==> src/rtl/lane_issue_ctrl_pkg.sv <==
// lane_issue_ctrl_pkg: shared sizes and types for the lane issue controller.
// Sizes come from PARALLEL_ORDER / REG_ADDR_WIDTH / REG_DATA_WIDTH when defined.
`ifndef PARALLEL_ORDER
`define PARALLEL_ORDER 2
`endif
`ifndef REG_ADDR_WIDTH
`define REG_ADDR_WIDTH 4
`endif
`ifndef REG_DATA_WIDTH
`define REG_DATA_WIDTH 8
`endif
package issue_pkg;
   localparam int P  = `PARALLEL_ORDER;
   localparam int AW = `REG_ADDR_WIDTH;
   localparam int DW = `REG_DATA_WIDTH;
   typedef enum logic {OP_LOAD = 1'b0, OP_MUL = 1'b1} op_e;
   typedef struct packed {
      op_e           op;
      logic [AW-1:0] rd;
      logic [AW-1:0] rs1;
      logic [AW-1:0] rs2;
      logic [DW-1:0] imm;
   } instr_t;
   typedef struct packed {
      logic          valid;
      logic [AW-1:0] rd;
   } wb_slot_t;
endpackage

==> src/rtl/lane_issue_ctrl_unit.sv <==
// lane_issue_unit: one lane's instruction queue, register scoreboard, hazard check and write-back shifter.
// Ports: clk, rst_n (async active-low); in_valid/in_ready/in_instr accept side;
// r_valid/r_addr1/r_addr2 read controls; w_valid/w_sel/w_addr/w_data write controls; busy.
module lane_issue_unit
   import issue_pkg::*;
#(
   parameter int QDEPTH = 4,
   parameter int WB_LAT = 2
) (
   input  logic          clk,
   input  logic          rst_n,
   input  logic          in_valid,
   output logic          in_ready,
   input  instr_t        in_instr,
   output logic          r_valid,
   output logic [AW-1:0] r_addr1,
   output logic [AW-1:0] r_addr2,
   output logic          w_valid,
   output logic          w_sel,
   output logic [AW-1:0] w_addr,
   output logic [DW-1:0] w_data,
   output logic          busy
);
   localparam int PW = $clog2(QDEPTH);
   localparam int NR = 1 << AW;
   instr_t                  mem_q [QDEPTH];
   instr_t                  mem_d [QDEPTH];
   logic [PW-1:0]           wptr_q, wptr_d, rptr_q, rptr_d;
   logic [PW:0]             cnt_q, cnt_d;
   logic [NR-1:0]           pend_q, pend_d;
   wb_slot_t [WB_LAT-1:0]   sr_q, sr_d;
   logic                    r_valid_q, r_valid_d, w_valid_q, w_valid_d, w_sel_q, w_sel_d;
   logic [AW-1:0]           r_addr1_q, r_addr1_d, r_addr2_q, r_addr2_d, w_addr_q, w_addr_d;
   logic [DW-1:0]           w_data_q, w_data_d;
   instr_t                  head;
   logic                    push, issue, is_mul, wb_next, sr_any;
   always_comb begin
      head     = mem_q[rptr_q];
      is_mul   = head.op == OP_MUL;
      // the last shifter slot is the MUL result that lands on the write port next cycle
      wb_next  = sr_q[WB_LAT-1].valid;
      in_ready = cnt_q != (PW+1)'(QDEPTH);
      push     = in_valid && in_ready;
      issue    = cnt_q != '0 && (is_mul ? !(pend_q[head.rs1] || pend_q[head.rs2] || pend_q[head.rd])
                                        : !pend_q[head.rd] && !wb_next);
      mem_d = mem_q;
      if (push) mem_d[wptr_q] = in_instr;
      wptr_d = wptr_q + PW'(push);
      rptr_d = rptr_q + PW'(issue);
      cnt_d  = cnt_q + (PW+1)'(push) - (PW+1)'(issue);
      // a register stays pending through its write-back cycle
      pend_d = pend_q;
      if (w_valid_q && w_sel_q) pend_d[w_addr_q] = 1'b0;
      if (issue && is_mul) pend_d[head.rd] = 1'b1;
      sr_d[0] = '{valid: issue && is_mul, rd: head.rd};
      for (int k = 1; k < WB_LAT; k++) sr_d[k] = sr_q[k-1];
      sr_any = 1'b0;
      for (int k = 0; k < WB_LAT; k++) sr_any = sr_any | sr_q[k].valid;
      r_valid_d = issue && is_mul;
      r_addr1_d = r_valid_d ? head.rs1 : r_addr1_q;
      r_addr2_d = r_valid_d ? head.rs2 : r_addr2_q;
      w_valid_d = wb_next || (issue && !is_mul);
      w_sel_d   = wb_next;
      w_addr_d  = wb_next ? sr_q[WB_LAT-1].rd : (issue && !is_mul) ? head.rd : w_addr_q;
      w_data_d  = (issue && !is_mul) ? head.imm : w_data_q;
   end
   always_ff @(posedge clk or negedge rst_n) begin
      if (!rst_n) begin
         for (int k = 0; k < QDEPTH; k++) mem_q[k] <= '0;
         wptr_q    <= '0;
         rptr_q    <= '0;
         cnt_q     <= '0;
         pend_q    <= '0;
         sr_q      <= '0;
         r_valid_q <= 1'b0;
         r_addr1_q <= '0;
         r_addr2_q <= '0;
         w_valid_q <= 1'b0;
         w_sel_q   <= 1'b0;
         w_addr_q  <= '0;
         w_data_q  <= '0;
      end else begin
         mem_q     <= mem_d;
         wptr_q    <= wptr_d;
         rptr_q    <= rptr_d;
         cnt_q     <= cnt_d;
         pend_q    <= pend_d;
         sr_q      <= sr_d;
         r_valid_q <= r_valid_d;
         r_addr1_q <= r_addr1_d;
         r_addr2_q <= r_addr2_d;
         w_valid_q <= w_valid_d;
         w_sel_q   <= w_sel_d;
         w_addr_q  <= w_addr_d;
         w_data_q  <= w_data_d;
      end
   end
   assign r_valid = r_valid_q;
   assign r_addr1 = r_addr1_q;
   assign r_addr2 = r_addr2_q;
   assign w_valid = w_valid_q;
   assign w_sel   = w_sel_q;
   assign w_addr  = w_addr_q;
   assign w_data  = w_data_q;
   assign busy    = cnt_q != '0 || sr_any || pend_q != '0;
endmodule

==> src/rtl/lane_issue_ctrl.sv <==
// lane_issue_ctrl: P independent LOAD/MUL issue lanes feeding the register-file/multiplier stage.
// Ports: clk, rst_n (async active-low); per lane in_valid/in_ready/in_instr;
// r_valid1/2, r_addr1/2 read controls; w_valid, w_sel, w_addr, w_data write controls; busy.
module lane_issue_ctrl
   import issue_pkg::*;
#(
   parameter int QDEPTH = 4,
   parameter int WB_LAT = 2
) (
   input  logic                 clk,
   input  logic                 rst_n,
   input  logic [P-1:0]         in_valid,
   output logic [P-1:0]         in_ready,
   input  instr_t [P-1:0]       in_instr,
   output logic [P-1:0]         r_valid1,
   output logic [P-1:0]         r_valid2,
   output logic [P-1:0][AW-1:0] r_addr1,
   output logic [P-1:0][AW-1:0] r_addr2,
   output logic [P-1:0]         w_valid,
   output logic [P-1:0]         w_sel,
   output logic [P-1:0][AW-1:0] w_addr,
   output logic [P-1:0][DW-1:0] w_data,
   output logic [P-1:0]         busy
);
   logic [P-1:0] r_valid;
   assign r_valid1 = r_valid;
   assign r_valid2 = r_valid;
   for (genvar i = 0; i < P; i++) begin : g_lane
      lane_issue_unit #(.QDEPTH(QDEPTH), .WB_LAT(WB_LAT)) u_lane (
         .clk      (clk),
         .rst_n    (rst_n),
         .in_valid (in_valid[i]),
         .in_ready (in_ready[i]),
         .in_instr (in_instr[i]),
         .r_valid  (r_valid[i]),
         .r_addr1  (r_addr1[i]),
         .r_addr2  (r_addr2[i]),
         .w_valid  (w_valid[i]),
         .w_sel    (w_sel[i]),
         .w_addr   (w_addr[i]),
         .w_data   (w_data[i]),
         .busy     (busy[i])
      );
   end
endmodule

==> config.mk <==
export PLATFORM = asap7
export DESIGN_NAME = lane_issue_ctrl
export DESIGN_NICKNAME = d
export VERILOG_FILES = /design/src/rtl/lane_issue_ctrl_pkg.sv /design/src/rtl/lane_issue_ctrl_unit.sv /design/src/rtl/lane_issue_ctrl.sv
export SDC_FILE = /design/constraint.sdc
export NUM_CORES = 1
export LEC_CHECK = 0
export BUFFER_PORTS_ARGS = -buffer_cell BUFx2_ASAP7_75t_R
export CAP_MARGIN = 30
export CORE_MARGIN = 2.5
export CORE_UTILIZATION = 50
export CORNER = WC
export DETAILED_ROUTE_END_ITERATION = 6
export PLACE_DENSITY_LB_ADDON = 0.15
export SYNTH_ARGS = -nofsm -noshare
export SYNTH_HDL_FRONTEND = slang
export SYNTH_SLANG_ARGS = --single-unit
==> constraint.sdc <==
# times in ps, capacitances in fF
create_clock -name clk -period 900 [get_ports clk]
set_clock_uncertainty 10 [all_clocks]
set_input_delay 45 -clock clk [delete_from_list [all_inputs] [get_ports clk]]
set_output_delay 45 -clock clk [all_outputs]
set_load 5 [all_outputs]
**After elaboration in Yosys (flattened, before gate mapping)**

Index checks and enable logic that the tools add are counted.

- Register bits: 278
- Input bits: 46
- Word-level logic and storage cells: 192

- Add/sub/neg operators: 8
- Order comparisons: 18
- Equal/unequal tests: 2
- Muxes and demuxes: 42
- Bitwise gates (word level): 12
- Reduce and logical (&&, ||, !) cells: 42

Operators with widths:

| cell | count |
|---|---|
| bitwise mux 84 bit | 2 |
| 2-to-1 mux 21 bit | 6 |
| binary-select mux 21 bit (select 2 bit) | 2 |
| demux 21 bit (select 2 bit) | 2 |
| 2-to-1 mux 16 bit | 4 |
| less-than comparator 4 x 5 -> 1 bit, second input constant | 8 |
| AND 16 bit | 2 |
| inverter 16 bit | 2 |
| bitwise OR 16 bit | 2 |
| nonzero test 16 bit | 2 |
| binary-select mux 1 bit (select 4 bit) | 6 |
| logical AND 1 bit | 18 |
| demux 1 bit (select 4 bit) | 4 |
| >= comparator 4 x 1 -> 1 bit, second input constant | 4 |
| 2-to-1 mux 4 bit | 4 |
| >= comparator 3 bit, second input constant | 4 |
| 2-to-1 mux 1 bit | 12 |
| inverter 2 -> 3 bit | 4 |
| logical OR 1 bit | 10 |
| adder 2 x 1 -> 2 bit | 4 |
| logical NOT 1 bit | 8 |
| adder 3 x 1 -> 3 bit | 2 |
| less-than comparator 3 x 1 -> 1 bit, second input constant | 2 |
| != test 3 bit, second input constant | 2 |
| other kinds (4) | 8 |

**Depth between registers and ports, before layout**

Gate-level depths: netlist of run 1.

- Depth after elaboration: 14
- Gate-level depth with buffers: 15
- Depth with buffers taken out: 13

**Cells and area by module**

Synthesis of run 1 repeated with hierarchy kept, for this count alone.

- Cells, all modules: 1533
- Area, all modules: 227.054 um^2

By module, submodules not included:

| module | times used | cells each | area an instance (um^2) | sequential area each (um^2) |
|---|---|---|---|---|
| lane_issue_unit (g_lane[1].u_lane) | 1 | 778 | 114.643 | 52.692 |
| lane_issue_unit (g_lane[0].u_lane) | 1 | 753 | 112.266 | 52.692 |
| lane_issue_ctrl | 1 | 2 | 0.146 | 0.000 |

**Worst setup path before layout of run 1**

Ideal clock, no wire load.

- Path kind: reg-to-reg
- Start point: register g_lane[1].u_lane.rptr_q[1]
- End point: register g_lane[1].u_lane.cnt_q[2]
- Setup time: 34.6 ps
- Arrival time: 771.8 ps
- Setup slack: 83.6 ps
- Cell stages (with the launch flop): 15
- Buffers on the path: 2
- Cell sequence: DFFASRHQNx1 > BUFx3 > BUFx3 > INVx2 > AOI211x1 > OA21x2 > OA33x2 > AO31x2 > OA211x2 > OA211x2 > XNOR2x2 > AND2x2 > FAx1 > XNOR2x2 > XNOR2x2

- Cells in the longest elaborated chain, start to end: 12

RTL lines:

| item | line | source |
|---|---|---|
| start, declared | lane_issue_ctrl_unit.sv:28 | `logic [PW-1:0] wptr_q, wptr_d, rptr_q, rptr_d;` |
| start signal, assigned | lane_issue_ctrl_unit.sv:85 | `rptr_q <= rptr_d;` |
| inverter 2 -> 3 bit (implied by the code) * | lane_issue_ctrl_unit.sv:38 | `head = mem_q[rptr_q];` |
| binary-select mux 21 bit (select 2 bit) * | lane_issue_ctrl_unit.sv:38 |  |
| 2-to-1 mux 21 bit (implied by the code) * (2 in a row) | lane_issue_ctrl_unit.sv:38 |  |
| binary-select mux 1 bit (select 4 bit) | lane_issue_ctrl_unit.sv:44 | `issue = cnt_q != '0 && (is_mul ? !(pend_q[head.rs1] \|\| pend_q[head.rs2] \|\| pend_q[head.rd])` |
| 2-to-1 mux 1 bit (implied by the code) | lane_issue_ctrl_unit.sv:44 |  |
| logical OR 1 bit (2 in a row) | lane_issue_ctrl_unit.sv:44 |  |
| logical NOT 1 bit | lane_issue_ctrl_unit.sv:44 |  |
| 2-to-1 mux 1 bit * | lane_issue_ctrl_unit.sv:44 |  |
| logical AND 1 bit * | lane_issue_ctrl_unit.sv:44 |  |
| subtractor 3 x 1 -> 3 bit * | lane_issue_ctrl_unit.sv:50 | `cnt_d = cnt_q + (PW+1)'(push) - (PW+1)'(issue);` |
| named net g_lane[1].u_lane.cnt_d[2] | lane_issue_ctrl_unit.sv:29 | `logic [PW:0] cnt_q, cnt_d;` |
| end signal, assigned | lane_issue_ctrl_unit.sv:86 | `cnt_q <= cnt_d;` |
| end, declared | lane_issue_ctrl_unit.sv:29 |  |

The timed path passes the listed nets; every way through them passes the cells marked *. The select of a mux whose other input is x is not followed.
A chain may end at the register's enable or synchronous reset.

==> summary.md, run 1 <==
| Metric | Value |
|---|---|
| Synth area leaders | DFFASRHQNx1 47%, AO21x1 8.5%, NOR2x1 6.5%, NAND2x1 4.0%, INVx1 3.4% |
| Simple-gate share of the synthesized area | 0.205 |
| Post-synth ARST share | 1.00 |
| Via Count | 16400 |
| Iter 0 DRT Violations | 395 |
| Final setup viols | 0 |
| Worst slew pin tran | 266 ps |
| Final WS setup | 53.8 ps |
| Ant. Diodes | 0 |
| Setup tns final | 0 ps |
| TritonCTS clock tree | done |
| Die Height | 26.3 µm |
| Max-slew violation count | 0 |
| DRC viols | 0 |
| Cells after Synth | 1594 |
| Clock Tree Buf Depth | 3 |
| Initial Util | 0.506 |
| Max incr delay on CP | 99 ps |
| CP max-delay cell | DFFASRHQNx1 |
| GPL Wtd Cong | 0.578 |
| Layout cell share with drive strength beyond 1 | 0.322 |
| Clock Sinks | 278 |
| CP top delay family | compound AO/OA/AOI/OAI gates |
| DP HPWL | 3.35 mm |
| Drt first pass iters | 6 |
| Final Hold Viols | 0 |
| Worst-path maximum fanout | 20 |
| Synth cell types | 45 |
| XOR/XNOR Fraction of Synth Area | 0.00999 |
| CP startpoint kind | flop |
| Adder-cell share of the synthesized area | 0.00180 |
| Critical path type | flop to flop |
| Gr ovfl total | 0 |
| Drt wl/cell | 2.19 µm |
| Cell taking the most area after synthesis | DFFASRHQNx1 |
| Buffers on Ports | 97 |
| Post-place instance area | 241 µm² |
| Synth Warn # | 1 |
| I/O Pins | 98 |
| Share of the synthesized area in the top cell type | 0.466 |
| Via density per instance | 7.16 |
| Core area | 447 µm² |
| Maximum vdd drop | 0.00342 V |
| Largest net degree at the start of global routing | 82 |
| RSZ-0062 raised after global routing | no |
| Predominant post-synthesis flop cell | DFFASRHQNx1 |
| Hold/Removal Path Class | primary input to flop |
| Outcome | completed |
| Layout Nets | 2163 |
| WP buf/inv | 2 |
| Largest family of logic cells by synthesized area | compound AO/OA/AOI/OAI gates |
| Worst rel slew slack | 0.170 |
| CP Data Required Time | 1001 ps |
| Worst-path cell chain | BUFx3 > NAND2x1 > OA211x2 > NOR2x2 > INVx2 > OR5x1 > OA211x2 > AND3x1 > OA211x2 > XNOR2x2 > AND2x2 > FAx1 > XNOR2x2 > XNOR2x2 |
| Final Util | 0.598 |
| Area delta synth->final | 18.1% |
| Total wire length | 5.04 mm |
| Achievable Freq | 1.18 GHz |
| Mapped cell area | 226 µm² |
| Global-route wire length before repair | 7.85 mm |
| Root Driver | BUFx4 |
| Post-CTS Setup Inserts | 0 |
| Most numerous cell in the Yosys netlist | DFFASRHQNx1 |
| Num CTS Buffers | 37 |
| All-Layer GR Usage | 0.0852 |
| Rows | 78 |
| Max Cap Violations | 0 |
| Detail Route Antenna Nets | 0 |
| Post-route cell area | 267 µm² |
| Chip Width | 26.3 µm |
| Lkg Pwr | 2340 nW |
| Compound-Gate Fraction of Synth Area | 0.230 |
| Synth Area per Inst | 0.142 µm² |
| Tmin final | 846 ps |
| Synth top cells by count | 278 x DFFASRHQNx1, 220 x AO21x1, 178 x INVx1 |
| Clock-pin slew on the worst setup and hold paths | 23 ps |
| Worst skew pair latency | 148 ps |
| Post-synthesis sequential area ratio | 0.466 |
| Part of the cycle the worst path needs | 0.940 |
| Dpl ws | 37.0 ps |
| H-tree levels | 2 |
| Register bit total from synthesis | 278 |
| Vias in the first global route | 14600 |
| WP data arrival | 947 ps |
| Total die area | 690 µm² |
| Worst Setup End Kind | flop |
| Power per cell area | 8050 nW/µm² |
[layout by cell type (no fill, tap or decap), types with 26 or more instances in the layout]
| cell type | synthesis | routed |
|---|---|---|
| TIEHIx1 | 1 | 278 |
| BUFx8 | 0 | 43 |
| OA21x2 | 61 | 61 |
| INVx1 | 178 | 177 |
| OA211x2 | 60 | 60 |
| AND2x2 | 78 | 78 |
| BUFx2 | 103 | 334 |
| AO32x1 | 33 | 33 |
| AO211x2 | 26 | 26 |
| DFFASRHQNx1 | 278 | 278 |
| AND3x1 | 51 | 51 |
| NAND2x1 | 104 | 104 |
| NOR2x1 | 167 | 167 |
| AO21x1 | 220 | 220 |
| OR3x1 | 35 | 35 |
[flip-flops by register name, summed over array words and instances (netlist names), 4 cells and up]
| register | cells |
|---|---|
| g_lane.u_lane.r_addr1 | 8 |
| g_lane.u_lane.w_addr | 8 |
| g_lane.u_lane.sr_d | 10 |
| g_lane.u_lane.pend_q | 32 |
| g_lane.u_lane.sr_q | 8 |
| g_lane.u_lane.r_addr2 | 8 |
| g_lane.u_lane.wptr_q | 4 |
| g_lane.u_lane.w_data | 16 |
| g_lane.u_lane.cnt_q | 6 |
| g_lane.u_lane.mem_q | 168 |
| g_lane.u_lane.rptr_q | 4 |
[stage by stage]
stage / std cells / hold WS (ps) / power (W)
final: 2298 / 11.1 / 0.00215
after global routing: 2298 / 0.0287 / 0.00224
after CTS: 2291 / 0.0510 / 0.00215
after detailed placement: 2016 / 54.6 / 0.00185
after global placement: 2016 / 55.0 / 0.00184
after floorplan: 1871 / 6.75 / 0.00173
[path summary, 6_finish.rpt]
path | startpoint | to | slack, ps | cells after the start
min in group asynchronous | rst_n | g_lane[0].u_lane.r_addr2[0] | 17 | 6
setup reg to reg | g_lane[1].u_lane.rptr_q[1] | g_lane[1].u_lane.cnt_q[2] | 54 | 14
hold reg to reg | g_lane[0].u_lane.sr_d[5] | g_lane[0].u_lane.sr_q[5] | 51 | 1
max in group asynchronous | rst_n | g_lane[1].u_lane.mem_q[13] | 782 | 5
hold / removal | in_instr[38] | g_lane[1].u_lane.mem_q[17] | 11 | 5
setup / recovery | g_lane[1].u_lane.rptr_q[1] | g_lane[1].u_lane.cnt_q[2] | 54 | 14
[routing by layer]
metal  global-route usage  vias up  wire length (µm)
M1                      -     6103                 -
M4                 0.0286      117               566
M3                  0.163     1031              2380
M2                  0.211     9192              1980
M6                      0        0                 0
M7                      0        -                 0
M5                 0.0144        2               109
[report_power, final]
group	switching [W]	internal, W	leakage (nW)
Clock	0.000106	0.000154	180
Sequential	0.000122	0.000506	659
Combinational	0.000659	0.000599	1510
Total	0.000888	0.00126	2340
[worst register-to-register path, stage delays in order (launching register included)]
cell and delay [ps]:
DFFASRHQNx1 99, BUFx3 71, NAND2x1 22, OA211x2 73, NOR2x2 42, INVx2 31, OR5x1 74, OA211x2 65
AND3x1 29, OA211x2 66, XNOR2x2 50, AND2x2 35, FAx1 34, XNOR2x2 66, XNOR2x2 43
[cell families after synthesis]
group / count (synthesis)
flip-flops: 278
other: 1
XOR/XNOR: 14
AND/OR/NAND/NOR: 509
buffers and inverters: 325
AO/OA/AOI/OAI: 465
adder cells (fa/ha/maj): 2
[cell type report]
cell class	instances	area (µm²)
Timing Repair Buffer	340	25.4
Sequential cell	278	105
Multi-Input combinational cell	990	101
Inverter	190	8.56
Tie cell	278	12.2
Tap cell	156	4.55
Clock inverter	6	0.510
Fill cell	2466	180
Clock buffer	60	9.30
[timing repair]
action                                  CTS  global route
endpoints found under the hold margin   232            18
hold buffers                            209             7
endpoints found under the setup margin    0             1
(Power assumes the default switching activity.)
==> inputs of run 2 (changes only) <==
Settings changed: CORE_ASPECT_RATIO set to 0.7, CORE_UTILIZATION 50 to 40.
==> run 2 against run 1 <==
Effect of this change:
- via count is 1.3% lower
- total power is 2.0% lower
- utilization is 12 points lower
- combinational power hardly changed
- final area is 1.9% lower
- first-iteration DRC count is 10% higher
- sequential power hardly changed
- largest cell class unchanged
- largest power group unchanged
==> summary.md, run 2 (synthesis gave the netlist of run 1 again) <==
| Metric | Value |
|---|---|
| I/O Pins | 98 (unchanged) |
| Area delta synth->final | 15.9% |
| Clock Tree Buf Depth | 3 (unchanged) |
| CP startpoint kind | flop |
| Final Util | 0.475 (-0.122) |
| Worst skew pair latency | 128 ps (-20 ps) |
| Setup tns final | 0 ps (unchanged) |
| Gr ovfl total | 0 (unchanged) |
| Rows | 72 (-7.7%) |
| Drt wl/cell | 2.35 µm (+7.3%) |
| Most common cell after layout, fill and taps aside | BUFx2 |
| Total die area | 832 µm² (+21%) |
| Initial Util | 0.410 (-0.0957) |
| Max Cap Violations | 0 (unchanged) |
| Layout cell share with drive strength beyond 1 | 0.295 (-0.0267) |
| DRC viols | 0 (unchanged) |
| # fillers | 2921 (+18%) |
| Global-route wire length before repair | 8.07 mm (+2.8%) |
| Total wire length | 5.28 mm (+4.7%) |
| Hold_buf cts | 173 (-17%) |
| Chip Width | 33.4 µm (+27%) |
| Layout Nets | 2098 (-3.0%) |
| Lkg Pwr | 2260 nW (-3.6%) |
| Num CTS Buffers | 17 (-54%) |
| Worst-path maximum fanout | 17 (-15%) |
| Dpl ws | 44.0 ps (+6.98 ps) |
| Final WS setup | 35.9 ps (-17.9 ps) |
| Final setup viols | 0 (unchanged) |
| Power per cell area | 8040 nW/µm² (about the same) |
| Max FFs per register | 168 (unchanged) |
| Reg2Reg Depth | 13 (-1) |
| Buffers on Ports | 97 (unchanged) |
| Clock Sinks | 278 (unchanged) |
| Via Count | 16200 (-1.3%) |
| Ant. Diodes | 0 (unchanged) |
| FF-to-FF End | g_lane[1].u_lane.cnt_q[2] |
| Critical path type | flop to flop |
| CP Data Required Time | 983 ps (-17 ps) |
| Part of the cycle the worst path needs | 0.960 (+0.0199) |
| Achievable Freq | 1.16 GHz (-2.1%) |
| Worst rel slew slack | 0.238 (+0.0679) |
| H-tree levels | 1 (-1) |
| GPL Wtd Cong | 0.575 (-0.59%) |
| Most frequent cells in the layout | 280 x BUFx2, 278 x DFFASRHQNx1, 278 x TIEHIx1, 220 x AO21x1, 177 x INVx1 |
| Die Height | 24.9 µm (-5.2%) |
| WP data arrival | 947 ps (about the same) |
| Final Hold Viols | 0 (unchanged) |
| Via density per instance | 7.24 (+1.1%) |
| RSZ-0062 raised after global routing | no |
| Root Driver | BUFx8 |
| Max-slew violation count | 0 (unchanged) |
| Core area | 551 µm² (+23%) |
| TritonCTS clock tree | done |
| Detail Route Antenna Nets | 0 (unchanged) |
| Iter 0 DRT Violations | 435 (+10%) |
| Biggest register | g_lane.u_lane.mem_q |
| DP HPWL | 3.63 mm (+8.1%) |
| Drt first pass iters | 4 (-2) |
| Vias in the first global route | 14100 (-3.8%) |
| Outcome | completed |
| Reg2Reg Launch Point | g_lane[1].u_lane.rptr_q[0] |
| Hold/Removal Path Class | primary input to asynchronous set/reset pin |
| Maximum vdd drop | 0.00267 V (-22%) |
| Clock-pin slew on the worst setup and hold paths | 25 ps (+3 ps) |
| Post-CTS Setup Inserts | 0 (unchanged) |
| Critical Path Start | g_lane[1].u_lane.rptr_q[0] |
| R2r setup slk | 36 ps (-18 ps) |
| Largest net degree at the start of global routing | 73 (-11%) |
| Worst Setup End Kind | flop |
| Tmin final | 864 ps (+17.9 ps) |
| Worst slew pin tran | 244 ps (-21.7 ps) |
| All-Layer GR Usage | 0.0744 (-0.0108) |
[run 2: layout make-up]
class | count | area [µm²] | share of cell area
tie cells | 278 | 12.2 | 0.0464
repair buffers | 295 | 22.3 | 0.0850
multi-input cells | 990 | 101 | 0.386
inverters | 190 | 8.56 | 0.0327
clock buffers | 21 | 5.67 | 0.0216
flip-flops and latches | 278 | 105 | 0.402
clock inverters | 9 | 1.57 | 0.00601
well taps | 181 | 5.28 | 0.0201
[run 2: worst max-delay path by stage]
stage                                           end  slack (ps)  depth (start not counted)
final                     g_lane[1].u_lane.cnt_q[2]          36                         13
after global routing      g_lane[1].u_lane.cnt_q[2]           2                         13
after CTS                 g_lane[1].u_lane.cnt_q[2]          34                         13
after detailed placement  g_lane[1].u_lane.cnt_q[2]          44                         13
after global placement    g_lane[1].u_lane.cnt_q[2]          51                         13
after floorplan           g_lane[1].u_lane.cnt_q[2]          84                         14
[run 2: per-layer routing]
metal | global-route usage | wire (µm) | part of all wire
M2 | 0.207 | 2400 | 0.46
M3 | 0.130 | 2260 | 0.43
M4 | 0.0177 | 490 | 0.093
M5 | 0.0105 | 126 | 0.024
M6 | 0 | 0 | 0
M7 | 0 | 0 | 0
[run 2: critical path: stages, from the launching register on]
cell	delay, ps
DFFASRHQNx1	89
INVx1	75
OA211x2	119
NOR2x2	42
INVx2	31
OR5x1	74
OA211x2	64
AND3x1	29
OA211x2	67
XNOR2x2	50
AND2x2	35
FAx1	34
XNOR2x2	66
XNOR2x2	42
[run 2: per-stage QoR]
step	cells	hold WS, ps	power, W	area [µm²]
floorplan	1871	6.75	0.00173	238
global placement	2039	57.3	0.00185	242
detailed placement	2039	57.9	0.00186	242
CTS	2242	11.7	0.00211	262
global route	2242	7.62	0.00220	262
finish	2242	11.0	0.00211	262
[run 2: power by group]
group          total [W]  leakage (nW)  switching [W]  internal, W
sequential      0.000631           659       0.000125     0.000506
clock           0.000216           137       0.000107     0.000109
combinational    0.00126          1460       0.000662     0.000597
==> inputs of run 3 (changes only) <==
Settings changed: CORE_UTILIZATION 40 to 57.
==> run 3 against run 2 <==
Effect of this change:
- wire length decreased by 4.1%
- worst setup slack got worse by 8.5 ps
- die area decreased by 25%
- combinational power about the same
- first-iteration DRC count increased by 25%
- register-to-register slack got worse by 9 ps
- via count decreased by 0.25%
- global-route usage increased by 2.0 points
- sequential share of layout area increased by 0.72 points
- total power decreased by 1.1%
- largest cell class unchanged
- largest power group unchanged
==> summary.md, run 3 (synthesis gave the netlist of run 1 again) <==
| Metric | Value |
|---|---|
| Grt peak-use layer | M2 |
| Hold_ws | 4.27 ps (-6.73 ps) |
| Power share of the combinational group | 0.597 (about the same) |
| Sequential Power Share | 0.303 (+0.003) |
| Via density per instance | 7.51 (+3.8%) |
| Switching Share | 0.424 (about the same) |
| Clock Sinks | 278 (unchanged) |
| WP data arrival | 955 ps (+8 ps) |
| H-tree levels | 1 (unchanged) |
| Critical path type | flop to flop |
| Tmin final | 873 ps (+8.53 ps) |
| Outcome | completed |
| Vias in the first global route | 14100 (+0.13%) |
| Max FFs per register | 168 (unchanged) |
| Clock-pin slew on the worst setup and hold paths | 29 ps (+4 ps) |
| Root Driver | BUFx8 |
| Post-CTS Setup Inserts | 0 (unchanged) |
| Die Height | 21.7 µm (-13%) |
| DP HPWL | 3.46 mm (-4.5%) |
| Worst Setup End Kind | flop |
| Hold_buf cts | 137 (-21%) |
| Buffers on Ports | 97 (unchanged) |
| Iter 0 DRT Violations | 542 (+25%) |
| Final Hold Viols | 0 (unchanged) |
| Setup tns final | 0 ps (unchanged) |
| GPL Wtd Cong | 0.606 (+5.3%) |
| I/O Pins | 98 (unchanged) |
| Reg2Reg Launch Point | g_lane[1].u_lane.rptr_q[1] |
| Dpl ws | 42.3 ps (-1.76 ps) |
| Final WS setup | 27.4 ps (-8.53 ps) |
| Clk pwr share | 0.099 (-0.004) |
| Hold Startpoint | in_instr[41] |
| Via Count | 16200 (-0.25%) |
| CP Data Required Time | 982 ps (about the same) |
| M4 Use GR | 0.0305 (+0.0128) |
| Biggest register | g_lane.u_lane.mem_q |
| Clock Tree Buf Depth | 3 (unchanged) |
| TritonCTS clock tree | done |
| Num CTS Buffers | 16 (-1) |
| Ant. Diodes | 0 (unchanged) |
| All-Layer GR Usage | 0.0944 (+0.0200) |
| Layout cell share with drive strength beyond 1 | 0.286 (-0.00936) |
| Hold/Removal Path Class | primary input to flop |
| Most frequent cells in the layout | 278 x DFFASRHQNx1, 278 x TIEHIx1, 256 x BUFx2, 220 x AO21x1, 177 x INVx1 |
| Initial Util | 0.588 (+0.177) |
| Max-slew violation count | 0 (unchanged) |
| Area delta synth->final | 13.8% |
| Part of the cycle the worst path needs | 0.970 (+0.00948) |
| Worst-path maximum fanout | 43 (+26) |
| CP startpoint kind | flop |
| Critical Path Start | g_lane[1].u_lane.rptr_q[1] |
| Worst rel slew slack | 0.184 (-0.0545) |
| Maximum vdd drop | 0.00340 V (+27%) |
| Worst skew pair latency | 124 ps (-4 ps) |
| Final setup viols | 0 (unchanged) |
| Total wire length | 5.06 mm (-4.1%) |
| Chip Width | 28.8 µm (-14%) |
| Core area | 385 µm² (-30%) |
| Rows | 60 (-17%) |
| Gr ovfl total | 0 (unchanged) |
| Global-route wire length before repair | 7.80 mm (-3.3%) |
| GR Util M3 | 0.172 (+0.0421) |
| DRC viols | 0 (unchanged) |
| RSZ-0062 raised after global routing | no |
| Detail Route Antenna Nets | 0 (unchanged) |
| Total die area | 624 µm² (-25%) |
| Achievable Freq | 1.15 GHz (-0.98%) |
| M2 GRT Util | 0.247 (+0.0400) |
| Drt wl/cell | 2.35 µm (-0.16%) |
| Power Internal | 0.00120 W (-0.99%) |
| Layout Nets | 2072 (-1.2%) |
| Max Cap Violations | 0 (unchanged) |
| Largest net degree at the start of global routing | 73 (unchanged) |
| Worst slew pin tran | 261 ps (+17.4 ps) |
| Power per cell area | 8100 nW/µm² (+0.72%) |
| Lkg Pwr | 2230 nW (-1.5%) |
| Switching power | 0.000884 W (-1.1%) |
| Drt first pass iters | 4 (unchanged) |
run 3: cell types whose count changed in the layout (fill, tap and decap cells not counted), sizes merged:
cell	previous run	this run
CKINVDC	3	0
BUF	316	292
run 3: power groups by stage:
stage | Sequential [W] | Combinational [W] | Clock [W]
after global routing | 0.000641 | 0.00130 | 0.000219
after detailed placement | 0.000635 | 0.00121 | 0
final | 0.000632 | 0.00125 | 0.000207
after floorplan | 0.000604 | 0.00113 | 0
after CTS | 0.000631 | 0.00124 | 0.000210
after global placement | 0.000634 | 0.00120 | 0
run 3: worst max-delay path: stages (launching register included):
cell	delay, ps
DFFASRHQNx1	95
BUFx6f	60
INVx2	59
AOI211x1	92
OA21x2	63
OA33x2	65
AO31x2	36
OA211x2	57
OA211x2	63
XNOR2x2	50
AND2x2	35
FAx1	35
XNOR2x2	67
XNOR2x2	43
run 3: area by class of cell:
class                      instances  area (µm²)
clock buffer                      22        5.82
clock inverter                     6       0.539
fill                            2015         127
inverter                         190        8.56
multi-input combinational        990         101
sequential                       278         105
tap                              120        3.50
tie                              278        12.2
timing repair buffer             270        20.3
run 3: metrics by stage:
stage	total power, W	util	instance area (µm²)	cells
after floorplan	0.00173	-	238	1871
after global placement	0.00183	0.625	240	1982
after detailed placement	0.00185	0.625	240	1982
after CTS	0.00208	0.668	257	2147
after global routing	0.00216	0.669	257	2154
final	0.00209	0.669	257	2154
run 3: final timing paths:
| check | endpoint | depth (start not counted) | slack (ps) |
|---|---|---|---|
| setup reg to reg | g_lane[1].u_lane.cnt_q[2] | 13 | 27 |
| setup / recovery | g_lane[1].u_lane.cnt_q[2] | 13 | 27 |
| max in group asynchronous | g_lane[0].u_lane.mem_q[2] | 4 | 765 |
| hold reg to reg | g_lane[0].u_lane.sr_q[6] | 1 | 54 |
| min in group asynchronous | g_lane[1].u_lane.pend_q[6] | 4 | 10 |
| hold / removal | g_lane[1].u_lane.mem_q[41] | 4 | 4 |
run 3: layer usage:
| metal | up-vias | wire length, µm |
|---|---|---|
| M6 | 0 | 0 |
| M2 | 8835 | 1920 |
| M5 | 0 | 124 |
| M4 | 121 | 724 |
| M1 | 5904 | - |
| M3 | 1326 | 2290 |
| M7 | - | 0 |
